==> src/rtl/c2s_pkg.sv <==
// Shared definitions for the C-to-sim request/response endpoint.
package c2s_pkg;

    localparam int unsigned DATA_SIZE_DEF = 4;

    // Function codes carried in request beat 1
    typedef enum logic [31:0] {
        FN_SETUP     = 32'd0,
        FN_CALL      = 32'd1,
        FN_CHECK_END = 32'd2
    } fn_e;

    // Return codes, two's complement
    localparam logic signed [31:0] RET_OK      = 32'sd0;
    localparam logic signed [31:0] RET_BADID   = -32'sd1;
    localparam logic signed [31:0] RET_NOSETUP = -32'sd2;
    localparam logic signed [31:0] RET_BADFN   = -32'sd3;
    localparam logic signed [31:0] RET_TIMEOUT = -32'sd4;

    typedef enum logic [2:0] {
        RX_ID,
        RX_FN,
        RX_DATA,
        EXEC,
        BUS_WAIT,
        TX_ID,
        TX_RET,
        TX_DATA
    } state_e;

endpackage

==> src/rtl/c2s_bus_master.sv <==
// Single-access register bus master with a bounded wait.
// start latches the access; done/timeout are same-cycle indications while waiting.
module c2s_bus_master #(
    parameter int unsigned TIMEOUT = 1024
) (
    input  logic        clk,
    input  logic        rst,
    input  logic        start,
    input  logic        we,
    input  logic [31:0] addr,
    input  logic [31:0] wdata,
    output logic        bus_valid,
    input  logic        bus_ready,
    output logic        bus_we,
    output logic [31:0] bus_addr,
    output logic [31:0] bus_wdata,
    output logic        done,
    output logic        timeout
);

    localparam int unsigned CntW = (TIMEOUT > 1) ? $clog2(TIMEOUT) : 1;
    localparam logic [CntW-1:0] CntLast = CntW'(TIMEOUT - 1);

    logic [CntW-1:0] wait_cnt;

    // Completion takes priority over an expiring wait in the same cycle
    assign done    = bus_valid && bus_ready;
    assign timeout = bus_valid && !bus_ready && (wait_cnt == CntLast);

    // Access request register and wait counter
    always_ff @(posedge clk) begin
        if (rst) begin
            bus_valid <= 1'b0;
            bus_we    <= 1'b0;
            bus_addr  <= '0;
            bus_wdata <= '0;
            wait_cnt  <= '0;
        end else if (start) begin
            bus_valid <= 1'b1;
            bus_we    <= we;
            bus_addr  <= addr;
            bus_wdata <= wdata;
            wait_cnt  <= '0;
        end else if (bus_valid) begin
            if (done || timeout) begin
                bus_valid <= 1'b0;
            end else begin
                wait_cnt <= wait_cnt + CntW'(1);
            end
        end
    end

endmodule

==> src/rtl/c2s_responder.sv <==
// Executes word-serial request packets from the C side and returns responses.
// Only bus CALLs leave EXEC for BUS_WAIT; everything else answers directly.
module c2s_responder
    import c2s_pkg::*;
#(
    parameter int unsigned DATA_SIZE = DATA_SIZE_DEF,
    parameter int unsigned NUM_ID    = 8,
    parameter int unsigned TIMEOUT   = 1024
) (
    input  logic        clk,
    input  logic        rst,
    input  logic        req_valid,
    output logic        req_ready,
    input  logic [31:0] req_data,
    output logic        rsp_valid,
    input  logic        rsp_ready,
    output logic [31:0] rsp_data,
    output logic        bus_valid,
    input  logic        bus_ready,
    output logic        bus_we,
    output logic [31:0] bus_addr,
    output logic [31:0] bus_wdata,
    input  logic [31:0] bus_rdata,
    input  logic        end_req,
    output logic        busy
);

    localparam int unsigned CntW = $clog2(DATA_SIZE);
    localparam int unsigned IdW  = (NUM_ID > 1) ? $clog2(NUM_ID) : 1;
    localparam logic [CntW-1:0] LastWord = CntW'(DATA_SIZE - 1);

    state_e          state;
    logic [31:0]     id;
    logic [31:0]     fn;
    logic [CntW-1:0] word_cnt;
    logic [31:0]     ret;
    logic [31:0]     rd_word;
    logic [NUM_ID-1:0] setup;
    logic [31:0]     call_addr;
    logic [31:0]     call_wdata;
    logic            call_we;

    logic            id_ok;
    logic [IdW-1:0]  id_idx;
    logic            call_ok;
    logic            bus_done;
    logic            bus_timeout;

    assign id_ok   = (id < 32'(NUM_ID));
    assign id_idx  = id[IdW-1:0];
    assign call_ok = (state == EXEC) && (fn == FN_CALL) && id_ok && setup[id_idx];

    assign req_ready = (state == RX_ID) || (state == RX_FN) || (state == RX_DATA);
    assign busy      = (state != RX_ID);

    c2s_bus_master #(
        .TIMEOUT (TIMEOUT)
    ) u_bus_master (
        .clk       (clk),
        .rst       (rst),
        .start     (call_ok),
        .we        (call_we),
        .addr      (call_addr),
        .wdata     (call_wdata),
        .bus_valid (bus_valid),
        .bus_ready (bus_ready),
        .bus_we    (bus_we),
        .bus_addr  (bus_addr),
        .bus_wdata (bus_wdata),
        .done      (bus_done),
        .timeout   (bus_timeout)
    );

    // Packet FSM: receive, execute, optionally wait on the bus, transmit
    always_ff @(posedge clk) begin
        if (rst) begin
            state      <= RX_ID;
            id         <= '0;
            fn         <= '0;
            word_cnt   <= '0;
            ret        <= '0;
            rd_word    <= '0;
            setup      <= '0;
            call_addr  <= '0;
            call_wdata <= '0;
            call_we    <= 1'b0;
            rsp_valid  <= 1'b0;
            rsp_data   <= '0;
        end else begin
            unique case (state)
                RX_ID: begin
                    if (req_valid) begin
                        id    <= req_data;
                        state <= RX_FN;
                    end
                end
                RX_FN: begin
                    if (req_valid) begin
                        fn       <= req_data;
                        word_cnt <= '0;
                        state    <= RX_DATA;
                    end
                end
                RX_DATA: begin
                    if (req_valid) begin
                        // Only the first three words carry meaning; the rest are drained
                        if (word_cnt == CntW'(0)) call_addr  <= req_data;
                        if (word_cnt == CntW'(1)) call_wdata <= req_data;
                        if (word_cnt == CntW'(2)) call_we    <= req_data[0];
                        if (word_cnt == LastWord) begin
                            state <= EXEC;
                        end else begin
                            word_cnt <= word_cnt + CntW'(1);
                        end
                    end
                end
                EXEC: begin
                    rd_word <= '0;
                    case (fn)
                        FN_SETUP: begin
                            if (id_ok) begin
                                setup[id_idx] <= 1'b1;
                                ret           <= RET_OK;
                            end else begin
                                ret <= RET_BADID;
                            end
                        end
                        FN_CALL: begin
                            if (!call_ok) ret <= RET_NOSETUP;
                        end
                        FN_CHECK_END: ret <= end_req ? 32'd1 : RET_OK;
                        default:      ret <= RET_BADFN;
                    endcase
                    if (call_ok) begin
                        state <= BUS_WAIT;
                    end else begin
                        state     <= TX_ID;
                        rsp_valid <= 1'b1;
                        rsp_data  <= id;
                    end
                end
                BUS_WAIT: begin
                    if (bus_done) begin
                        ret <= RET_OK;
                        if (!call_we) rd_word <= bus_rdata;
                        state     <= TX_ID;
                        rsp_valid <= 1'b1;
                        rsp_data  <= id;
                    end else if (bus_timeout) begin
                        ret       <= RET_TIMEOUT;
                        rd_word   <= '0;
                        state     <= TX_ID;
                        rsp_valid <= 1'b1;
                        rsp_data  <= id;
                    end
                end
                TX_ID: begin
                    if (rsp_ready) begin
                        rsp_data <= ret;
                        state    <= TX_RET;
                    end
                end
                TX_RET: begin
                    if (rsp_ready) begin
                        rsp_data <= rd_word;
                        word_cnt <= '0;
                        state    <= TX_DATA;
                    end
                end
                TX_DATA: begin
                    if (rsp_ready) begin
                        rsp_data <= '0;
                        if (word_cnt == LastWord) begin
                            rsp_valid <= 1'b0;
                            state     <= RX_ID;
                        end else begin
                            word_cnt <= word_cnt + CntW'(1);
                        end
                    end
                end
                default: state <= RX_ID;
            endcase
        end
    end

endmodule

==> config.mk <==
export PLATFORM = asap7
export DESIGN_NAME = c2s_responder
export DESIGN_NICKNAME = d
export VERILOG_FILES = /design/src/rtl/c2s_pkg.sv /design/src/rtl/c2s_bus_master.sv /design/src/rtl/c2s_responder.sv
export SDC_FILE = /design/constraint.sdc
export NUM_CORES = 1
export LEC_CHECK = 0
export BUFFER_PORTS_ARGS = -buffer_cell BUFx2_ASAP7_75t_R
export CAP_MARGIN = 0
export CELL_PAD_IN_SITES_DETAIL_PLACEMENT = 0
export CELL_PAD_IN_SITES_GLOBAL_PLACEMENT = 1
export CORE_ASPECT_RATIO = 1.2
export CORE_MARGIN = 2
export CORE_UTILIZATION = 50
export CORNER = WC
export CTS_CLUSTER_SIZE = 30
export DETAILED_ROUTE_END_ITERATION = 8
export PLACE_DENSITY = 0.95
export SYNTH_ARGS = -nofsm -noshare
export SYNTH_HDL_FRONTEND = slang
export SYNTH_HIERARCHICAL = 1
export SYNTH_MINIMUM_KEEP_SIZE = 0
export SYNTH_SLANG_ARGS = --single-unit
==> constraint.sdc <==
# times in ps, capacitances in fF
create_clock -name clk -period 1263 [get_ports clk]
set_clock_uncertainty 15 [all_clocks]
set_input_delay 126.3 -clock clk [delete_from_list [all_inputs] [get_ports clk]]
set_output_delay 126.3 -clock clk [all_outputs]
set_load 5 [all_outputs]
; ---- After elaboration in Yosys (flattened, before gate mapping)
; Cells that the tools add are included.
[word_totals]
register_bits = 315
input_bits = 70
output_inout_bits = 101
wordCells = 131
[classes]
addsub = 2
n_lt_le_gt_ge = 3
eq_ne = 25
muxes = 49
n_bitwise = 2
reduce_logical = 33
[ops]
columns = cell, n
row1 = 2-to-1 mux 32 bit, 13
row2 = case mux 32 bit (5 select lines), 1
row3 = case mux 32 bit (2 select lines), 2
row4 = case mux 32 bit (3 select lines), 1
row5 = "equality test 32 x 1 -> 1 bit, second input constant", 1
row6 = "equality test 32 x 2 -> 1 bit, second input constant", 1
row7 = zero test 32 bit, 1
row8 = "less-than comparator 32 x 4 -> 1 bit, second input constant", 1
row9 = 2-to-1 mux 3 bit, 10
row10 = case mux 3 bit (8 select lines), 1
row11 = AND reduction 3 bit, 6
row12 = "inequality test 2 bit, second input constant", 8
row13 = "equality test 3 bit, second input constant", 4
row14 = 2-to-1 mux 1 bit, 12
row15 = "adder 10 x 1 -> 10 bit, second input constant", 1
row16 = "equality test 10 bit, second input constant", 1
row17 = 2-to-1 mux 2 bit, 5
row18 = AND reduction 5 bit, 2
row19 = AND reduction 9 bit, 1
row20 = OR 8 bit, 1
row21 = case mux 2 bit (4 select lines), 1
row22 = logical AND 1 bit, 7
row23 = "equality test 3 x 2 -> 1 bit, second input constant", 2
row24 = "inequality test 3 bit, second input constant", 2
row25 = 23 further kinds, 29

; ---- Longest topological paths before layout
; Gate-level depths: netlist of run 1.
[depth]
depth_word = 7
ltp_mapped = 12

; ---- Hierarchy
; Netlist of run 1, hierarchy kept.
[modules_own_cells]
columns = mod, instances, cells_each, area_per_inst_um2, seq_area_each_um2
row1 = c2s_responder, 1, 1104, 144.109, 61.236
row2 = c2s_bus_master, 1, 478, 52.648, 22.162

; ---- Worst setup path after synthesis of run 1
; OpenSTA, ideal clock, no wires.
[synth_timing]
kind = register to register
from = reg u_bus_master.wait_cnt[2]
to = reg rd_word[18]
setup_ps = 28.3
t_arrival_ps = 604.1
path_slack_ps = 615.5
stages_incl_launch_ff = 13
path_cell_list = DFFHQNx1 -> OR5x2 -> OR4x1 -> OR3x1 -> INVx1 -> NOR2x1 -> INVx1 -> AO21x1 -> OA21x2 -> BUFx3 -> BUFx2 -> AND3x1 -> OA21x2
[synth_between]
elab_chain_len = 4
[synth_lines]
columns = item, line
row1 = "start, declared", c2s_bus_master.sv:24  ; logic [CntW-1:0] wait_cnt;
row2 = "start signal, assigned", c2s_bus_master.sv:48  ; wait_cnt <= wait_cnt + CntW'(1);
row3 = equality test 10 bit, c2s_bus_master.sv:28  ; assign timeout = bus_valid && !bus_ready && (wait_cnt == CntLast);
row4 = logical AND 1 bit, c2s_bus_master.sv:28
row5 = net bus_timeout, c2s_responder.sv:47  ; logic bus_timeout;
row6 = inequality test 3 x 1 -> 1 bit (no line), --
row7 = AND reduction 3 bit (no line), --
row8 = "end signal, assigned", c2s_responder.sv:145  ; if (!call_we) rd_word <= bus_rdata;
row9 = "end, declared", c2s_responder.sv:37  ; logic [31:0] rd_word;
; The timed path passes the listed nets, and every way through them passes these cells.
; A chain may end at the register's enable or synchronous reset.

; ---- Final worst setup path of run 1
[layout_timing]
from = reg u_bus_master.wait_cnt[2]
to = reg rd_word[22]
; The elaborated chain is that of the path after synthesis.

==> results of run 1 <==
==> critical path: cells and delay by family (launching register included) <==
kind / cells / cell delay, ps
buf+inv: 3 / 154
flops: 1 / 98
compound gates: 3 / 204
simple gates: 5 / 314
==> Yosys cell counts (2+ instances only) <==
| cell type | instances |
|---|---|
| DFFHQNx1 | 286 |
| BUFx2 | 281 |
| INVx1 | 257 |
| NAND2x1 | 217 |
| OA211x2 | 207 |
| NOR2x1 | 47 |
| AND3x1 | 40 |
| OA21x2 | 38 |
| AOI221x1 | 32 |
| OA22x2 | 31 |
| AND2x2 | 21 |
| AO21x1 | 18 |
| AND4x1 | 14 |
| OR3x1 | 14 |
| BUFx3 | 10 |
| OR2x2 | 9 |
| OR4x1 | 8 |
| AOI21x1 | 7 |
| BUFx4f | 5 |
| AND5x1 | 4 |
| OAI21x1 | 4 |
| AOI211x1 | 3 |
| BUFx12f | 3 |
| NAND3x1 | 3 |
| OAI22x1 | 3 |
| BUFx6f | 2 |
| NOR3x1 | 2 |
| OR5x1 | 2 |
| XNOR2x2 | 2 |
==> metal layers <==
layer | share of wire, % | track usage (%) | up-vias
M1 | - | - | 4786
M2 | 42 | 19.4 | 6467
M3 | 44 | 14.0 | 701
M4 | 11 | 2.56 | 94
M5 | 3.9 | 2.25 | 0
M6 | 0 | 0 | 0
M7 | 0 | 0 | -
==> worst max path at each step <==
stage	to	startpoint	slack (ps)
global route	rd_word[24]	u_bus_master/wait_cnt[2]	411
global placement	rd_word[22]	bus_ready	453
CTS	rd_word[22]	u_bus_master/wait_cnt[2]	445
finish	rd_word[22]	u_bus_master/wait_cnt[2]	432
floorplan	rd_word[18]	u_bus_master/wait_cnt[2]	616
detailed placement	rd_word[22]	bus_ready	448
==> cell families (layout without fill, tap and decap cells) <==
group,Yosys count,after routing,synth area share [%]
AO/OA/AOI/OAI,349,349,22.3
XOR/XNOR,2,2,0.163
buffers and inverters,560,469,17.5
flip-flops,286,286,42.4
AND/OR/NAND/NOR,385,385,17.6
==> report_power, final <==
part / internal, mW / leakage (nW) / switching [mW]
Sequential: 0.267 / 733 / 0.0294
Combinational: 0.0861 / 1740 / 0.0992
Clock: 0.0787 / 139 / 0.0756
==> metrics by stage <==
step / power [mW] / instance area (um2)
after floorplan: 0.487 / 197
after global placement: 0.489 / 192
after detailed placement: 0.491 / 192
after CTS: 0.641 / 199
after global routing: 0.658 / 199
final: 0.639 / 199
==> state kept, by name, indices dropped and copies added (netlist names), 32 cells and up <==
name and count:
call_addr 32, call_wdata 32, fn 32, id 32, rd_word 32, rsp_data 32, u_bus_master/bus_addr 32, u_bus_master/bus_wdata 32
==> area by class of cell <==
cell class / count / area [um2]
clock buffers: 21 / 5.80
clock inverters: 7 / 1.20
fillers: 1935 / 186
inverters: 258 / 11.4
multi-input cells: 736 / 78.9
flip-flops and latches: 286 / 83.4
well taps: 158 / 4.61
repair buffers: 183 / 13.5
==> metrics, run 1 <==
status finished, final reports clean; crit-path max FO 34; Die H approximately 26 um; M4 wire len about 410 um; drt via density between 7 and 8; post-layout util slightly above 50%; Yosys top cell area share a little over two fifths; Cell Pwr Density roughly 3200 nW/um2; Worst Reg2Reg Path Length in Cells 11; CTS H-tree lvls 1; Worst setup EP type flip-flop; Detailed Routing Iterations Pass 1 4; Yosys warning count 33; max_slew headroom between 10% and 20%; FP Rows 79; hold path depth 3; post-route ant nets 0; largest net degree at the start of global routing between 100 and 150; post-DP HPWL 2740 um; total grt overflow 0; I/O pins between 150 and 200; Hold Vio Cnt, Final 0; Post-Layout Cell Count 1649; fin crit period approximately 830 ps; max-slew violations 0; Cell variety after synth slightly above 40; startpoint types flip-flop; WHS 45.4 ps; WL final 3830 um; Starting Density between 50% and 60%; Post-Synthesis Cells between 1500 and 2000; critical path class reg -> reg; M3 wire length roughly 1700 um; Worst-Margin Slew roughly 290 ps; WL/cell around 2.3 um; syn_nets between 1500 and 2000; setup_tns 0 ps; die width 22.1 um; Reg-to-Reg Start u_bus_master/wait_cnt[2]; Placed Cells around 1600; DRT iter0 DRCs around 420; Place WS between 400 and 500 ps; I/O Buffers 170; Synth area leader DFFHQNx1; critical path cell sequence OR5x2 > OR4x1 > OR3x1 > INVx1 > NOR2x1 > INVx1 > AO21x1 > OA21x2 > BUFx3 > AND3x1 > OA21x2; ys async rst share 0%; P_leak approximately 2600 nW; fraction of layout cells with a size suffix above 1 between 30% and 40%; worst setup margin ~430 ps; commonest register cell after synthesis DFFHQNx1; synth top area cells DFFHQNx1, OA211x2, BUFx2; M2 wire length approximately 1600 um; min-delay src bus_rdata[25]; Slowest-stage cell, CP OA21x2; Final setup viols 0; Critical Path AT between 900 and 1000 ps; die area around 570 um2; CTS tree done; # hold bufs at CTS 0; CTS Sinks about 290; Mapped Avg Cell Area between 0.1 and 0.15 um2; global-route wire length before repair slightly below 6000 um; reg-to-reg endpoint rd_word[22]; residual DRC count 0; DR vias approximately 12000; max_cap viols 0; source-to-sink clock delay at the later pin of the worst-skew pair approximately 120 ps; # resized after CTS 0; vias in the first global route 10650; Crit path largest cell delay ~120 ps; core area a little under 400 um2; flop2flop setup slack approximately 430 ps; Reg clk slew, reported paths between 20 and 30 ps; sequential fraction of the synthesis area 42.4%; Worst Hold End rd_word[25]; Post-CTS Setup Repair Bufs 0; commonest non-fill, non-tap cell in the layout DFFHQNx1; Placer Congestion about 0.56; period utilization approximately 66%; fmax roughly 1200 MHz; Root Buffer Master BUFx8; Peak VDD IR roughly 1200 uV; Post-Syn Area about 200 um2; register bit total from synthesis 286; CTS max path bufs 3; # diodes 0; Data required, critical path approximately 1300 ps; Worst Hold Class in -> reg; CTS Buf Count 17; most frequent cells in the layout DFFHQNx1, INVx1, NAND2x1; RSZ-0062 raised after global routing no; Total GRT Usage 7.76%; nets 1552; area grow syn2layout 1.07%
No activity file was read; power rests on OpenSTA's default activity.
==> run 2: changes to the inputs <==
- CORE_UTILIZATION: 50 -> 42
- PLACE_DENSITY: 0.95 -> 0.87
- clock period: 1263 -> 667 ps (I/O delays scaled with it)
==> metrics, run 2 (same netlist as run 1, synthesis figures left out) <==
# diodes 0 (unchanged); Critical path destination rd_word[19]; nets 1646 (+6.1%); Worst Reg2Reg Path Length in Cells 12 (+1); post-route ant nets 0 (unchanged); max_slew headroom 23.1% (+12 points); Total GRT Usage 7.08% (-0.68 points); Worst setup EP type flip-flop; fmax 1540 MHz (+28%); fillers 2292 (+18%); area grow syn2layout 5.34%; min-delay src rst; source-to-sink clock delay at the later pin of the worst-skew pair 122 ps (about the same); crit-path max FO 24 (-29%); FF+latch area 83.4 um2 (unchanged); design area 207 um2 (+4.2%); CTS max path bufs 3 (unchanged); Data required, critical path 762 ps (-580 ps); Root Buffer Master BUFx8; DP Area 195 um2 (+1.8%); critical path class reg -> reg; Peak VDD IR 2020 uV (+74%); CP startpoint u_bus_master/wait_cnt[3]; largest net degree at the start of global routing 70 (-42%); I/O Buffers 170 (unchanged); startpoint types flip-flop; Crit path largest cell delay 96 ps (-26 ps); die area 658 um2 (+16%); Slowest-stage cell, CP DFFHQNx1; Worst Hold Class in -> reg; Reg-to-Reg Start u_bus_master/wait_cnt[3]; Die H 27.7 um (+7.7%); RSZ-0062 raised after global routing no; core area 462 um2 (+20%); worst setup margin 18.3 ps (-413 ps); DR vias 12307 (+2.1%); FP Rows 87 (+10%); max-slew violations 0 (unchanged); DRT iter0 DRCs 380 (-10%); Placer Congestion 0.551 (-1.7%); most frequent cells in the layout DFFHQNx1, BUFx2, INVx1; drt via density 6.99 (-4.3%); Cell Pwr Density 5960 nW/um2 (+85%); Final setup viols 0 (unchanged); Multi-input gate area 78.9 um2 (unchanged); residual DRC count 0 (unchanged); period utilization 97.3% (+31 points); Design Power 1.23 mW (+93%); vias in the first global route 11046 (+3.7%); global-route wire length before repair 6100 um (+4.9%); CTS tree done; Starting Density 42.6% (-8.5 points); CTS Sinks 286 (unchanged); CTS Buf Count 17 (unchanged); Critical Path AT 744 ps (-167 ps); WL/cell 2.27 um (-2.1%); P_leak 2770 nW (+6.2%); Reg clk slew, reported paths 26 ps (about the same); Worst-Margin Slew 246 ps (-39.9 ps); I/O pins 171 (unchanged); die width 23.8 um (+7.5%); Post-CTS Setup Repair Bufs 0 (unchanged); flop2flop setup slack 18 ps (-413 ps); WL final 4000 um (+4.5%); critical path cell sequence OR5x2 > OR4x1 > OR3x1 > INVx1 > NOR2x1 > INVx1 > AO21x1 > OA21x2 > BUFx12f > BUFx3 > NOR2x1 > OA21x2; CTS H-tree lvls 1 (unchanged); fraction of layout cells with a size suffix above 1 39.4% (+3.9 points); reg-to-reg endpoint rd_word[19]; max_cap viols 0 (unchanged); fin crit period 649 ps (-183 ps); setup_tns 0 ps (unchanged); commonest non-fill, non-tap cell in the layout DFFHQNx1; Hold Vio Cnt, Final 0 (unchanged); Place WS 30.4 ps (-418 ps); status finished, final reports clean; post-DP HPWL 2920 um (+6.6%); Detailed Routing Iterations Pass 1 4 (unchanged); total grt overflow 0 (unchanged)
## run 2: changes by cell type in the layout (fill, tap and decap cells not counted), sizes merged
cell     before  now
CKINVDC       2    1
BUF         204  303
INV         263  260
## run 2: power by group
group	internal [mW]	switching, mW
Sequential	0.506	0.0499
Combinational	0.174	0.197
Clock	0.164	0.140
Total	0.845	0.387
## run 2: layer usage
metal  global-route usage [%]  share of wire [%]  wire length (um)
M4                       1.86                8.6               346
M6                          0                  0                 0
M5                       1.36                2.5               101
M2                       18.0                 44              1770
M3                       13.3                 45              1790
M7                          0                  0                 0
## run 2: cell type report
type | count | area share (%)
clock buffers | 26 | 3.19
clock inverters | 3 | 0.267
inverters | 258 | 5.50
multi-input cells | 736 | 38.1
flip-flops and latches | 286 | 40.2
well taps | 174 | 2.45
repair buffers | 277 | 10.3
## run 2: repair_timing
action | CTS | global route
gates resized for setup | 0 | 1
hold endpoints to repair | 165 | 0
setup endpoints to repair | 0 | 5
hold buffers | 65 | 0
## run 2: worst max-delay path: cells and delay by family, from the launching register on
| family | cells | cell delay [ps] |
|---|---|---|
| simple gates | 5 | 263 |
| compound gates | 3 | 130 |
| buf+inv | 4 | 123 |
| flops | 1 | 96 |
## run 2: metrics by stage
step                hold slack, ps  utilization (%)  instances
floorplan                     61.0                -       1582
detailed placement            64.6             42.3       1666
global route                0.0907             44.9       1760
finish                        2.42             44.9       1760
CTS                           1.06             44.9       1760
global placement              62.9             42.3       1666
## run 2: worst min path at each step
stage / end / cells after the start
global route: setup[6] / 3
global placement: setup[5] / 1
detailed placement: setup[3] / 1
CTS: setup[0] / 3
floorplan: setup[3] / 1
finish: setup[6] / 3
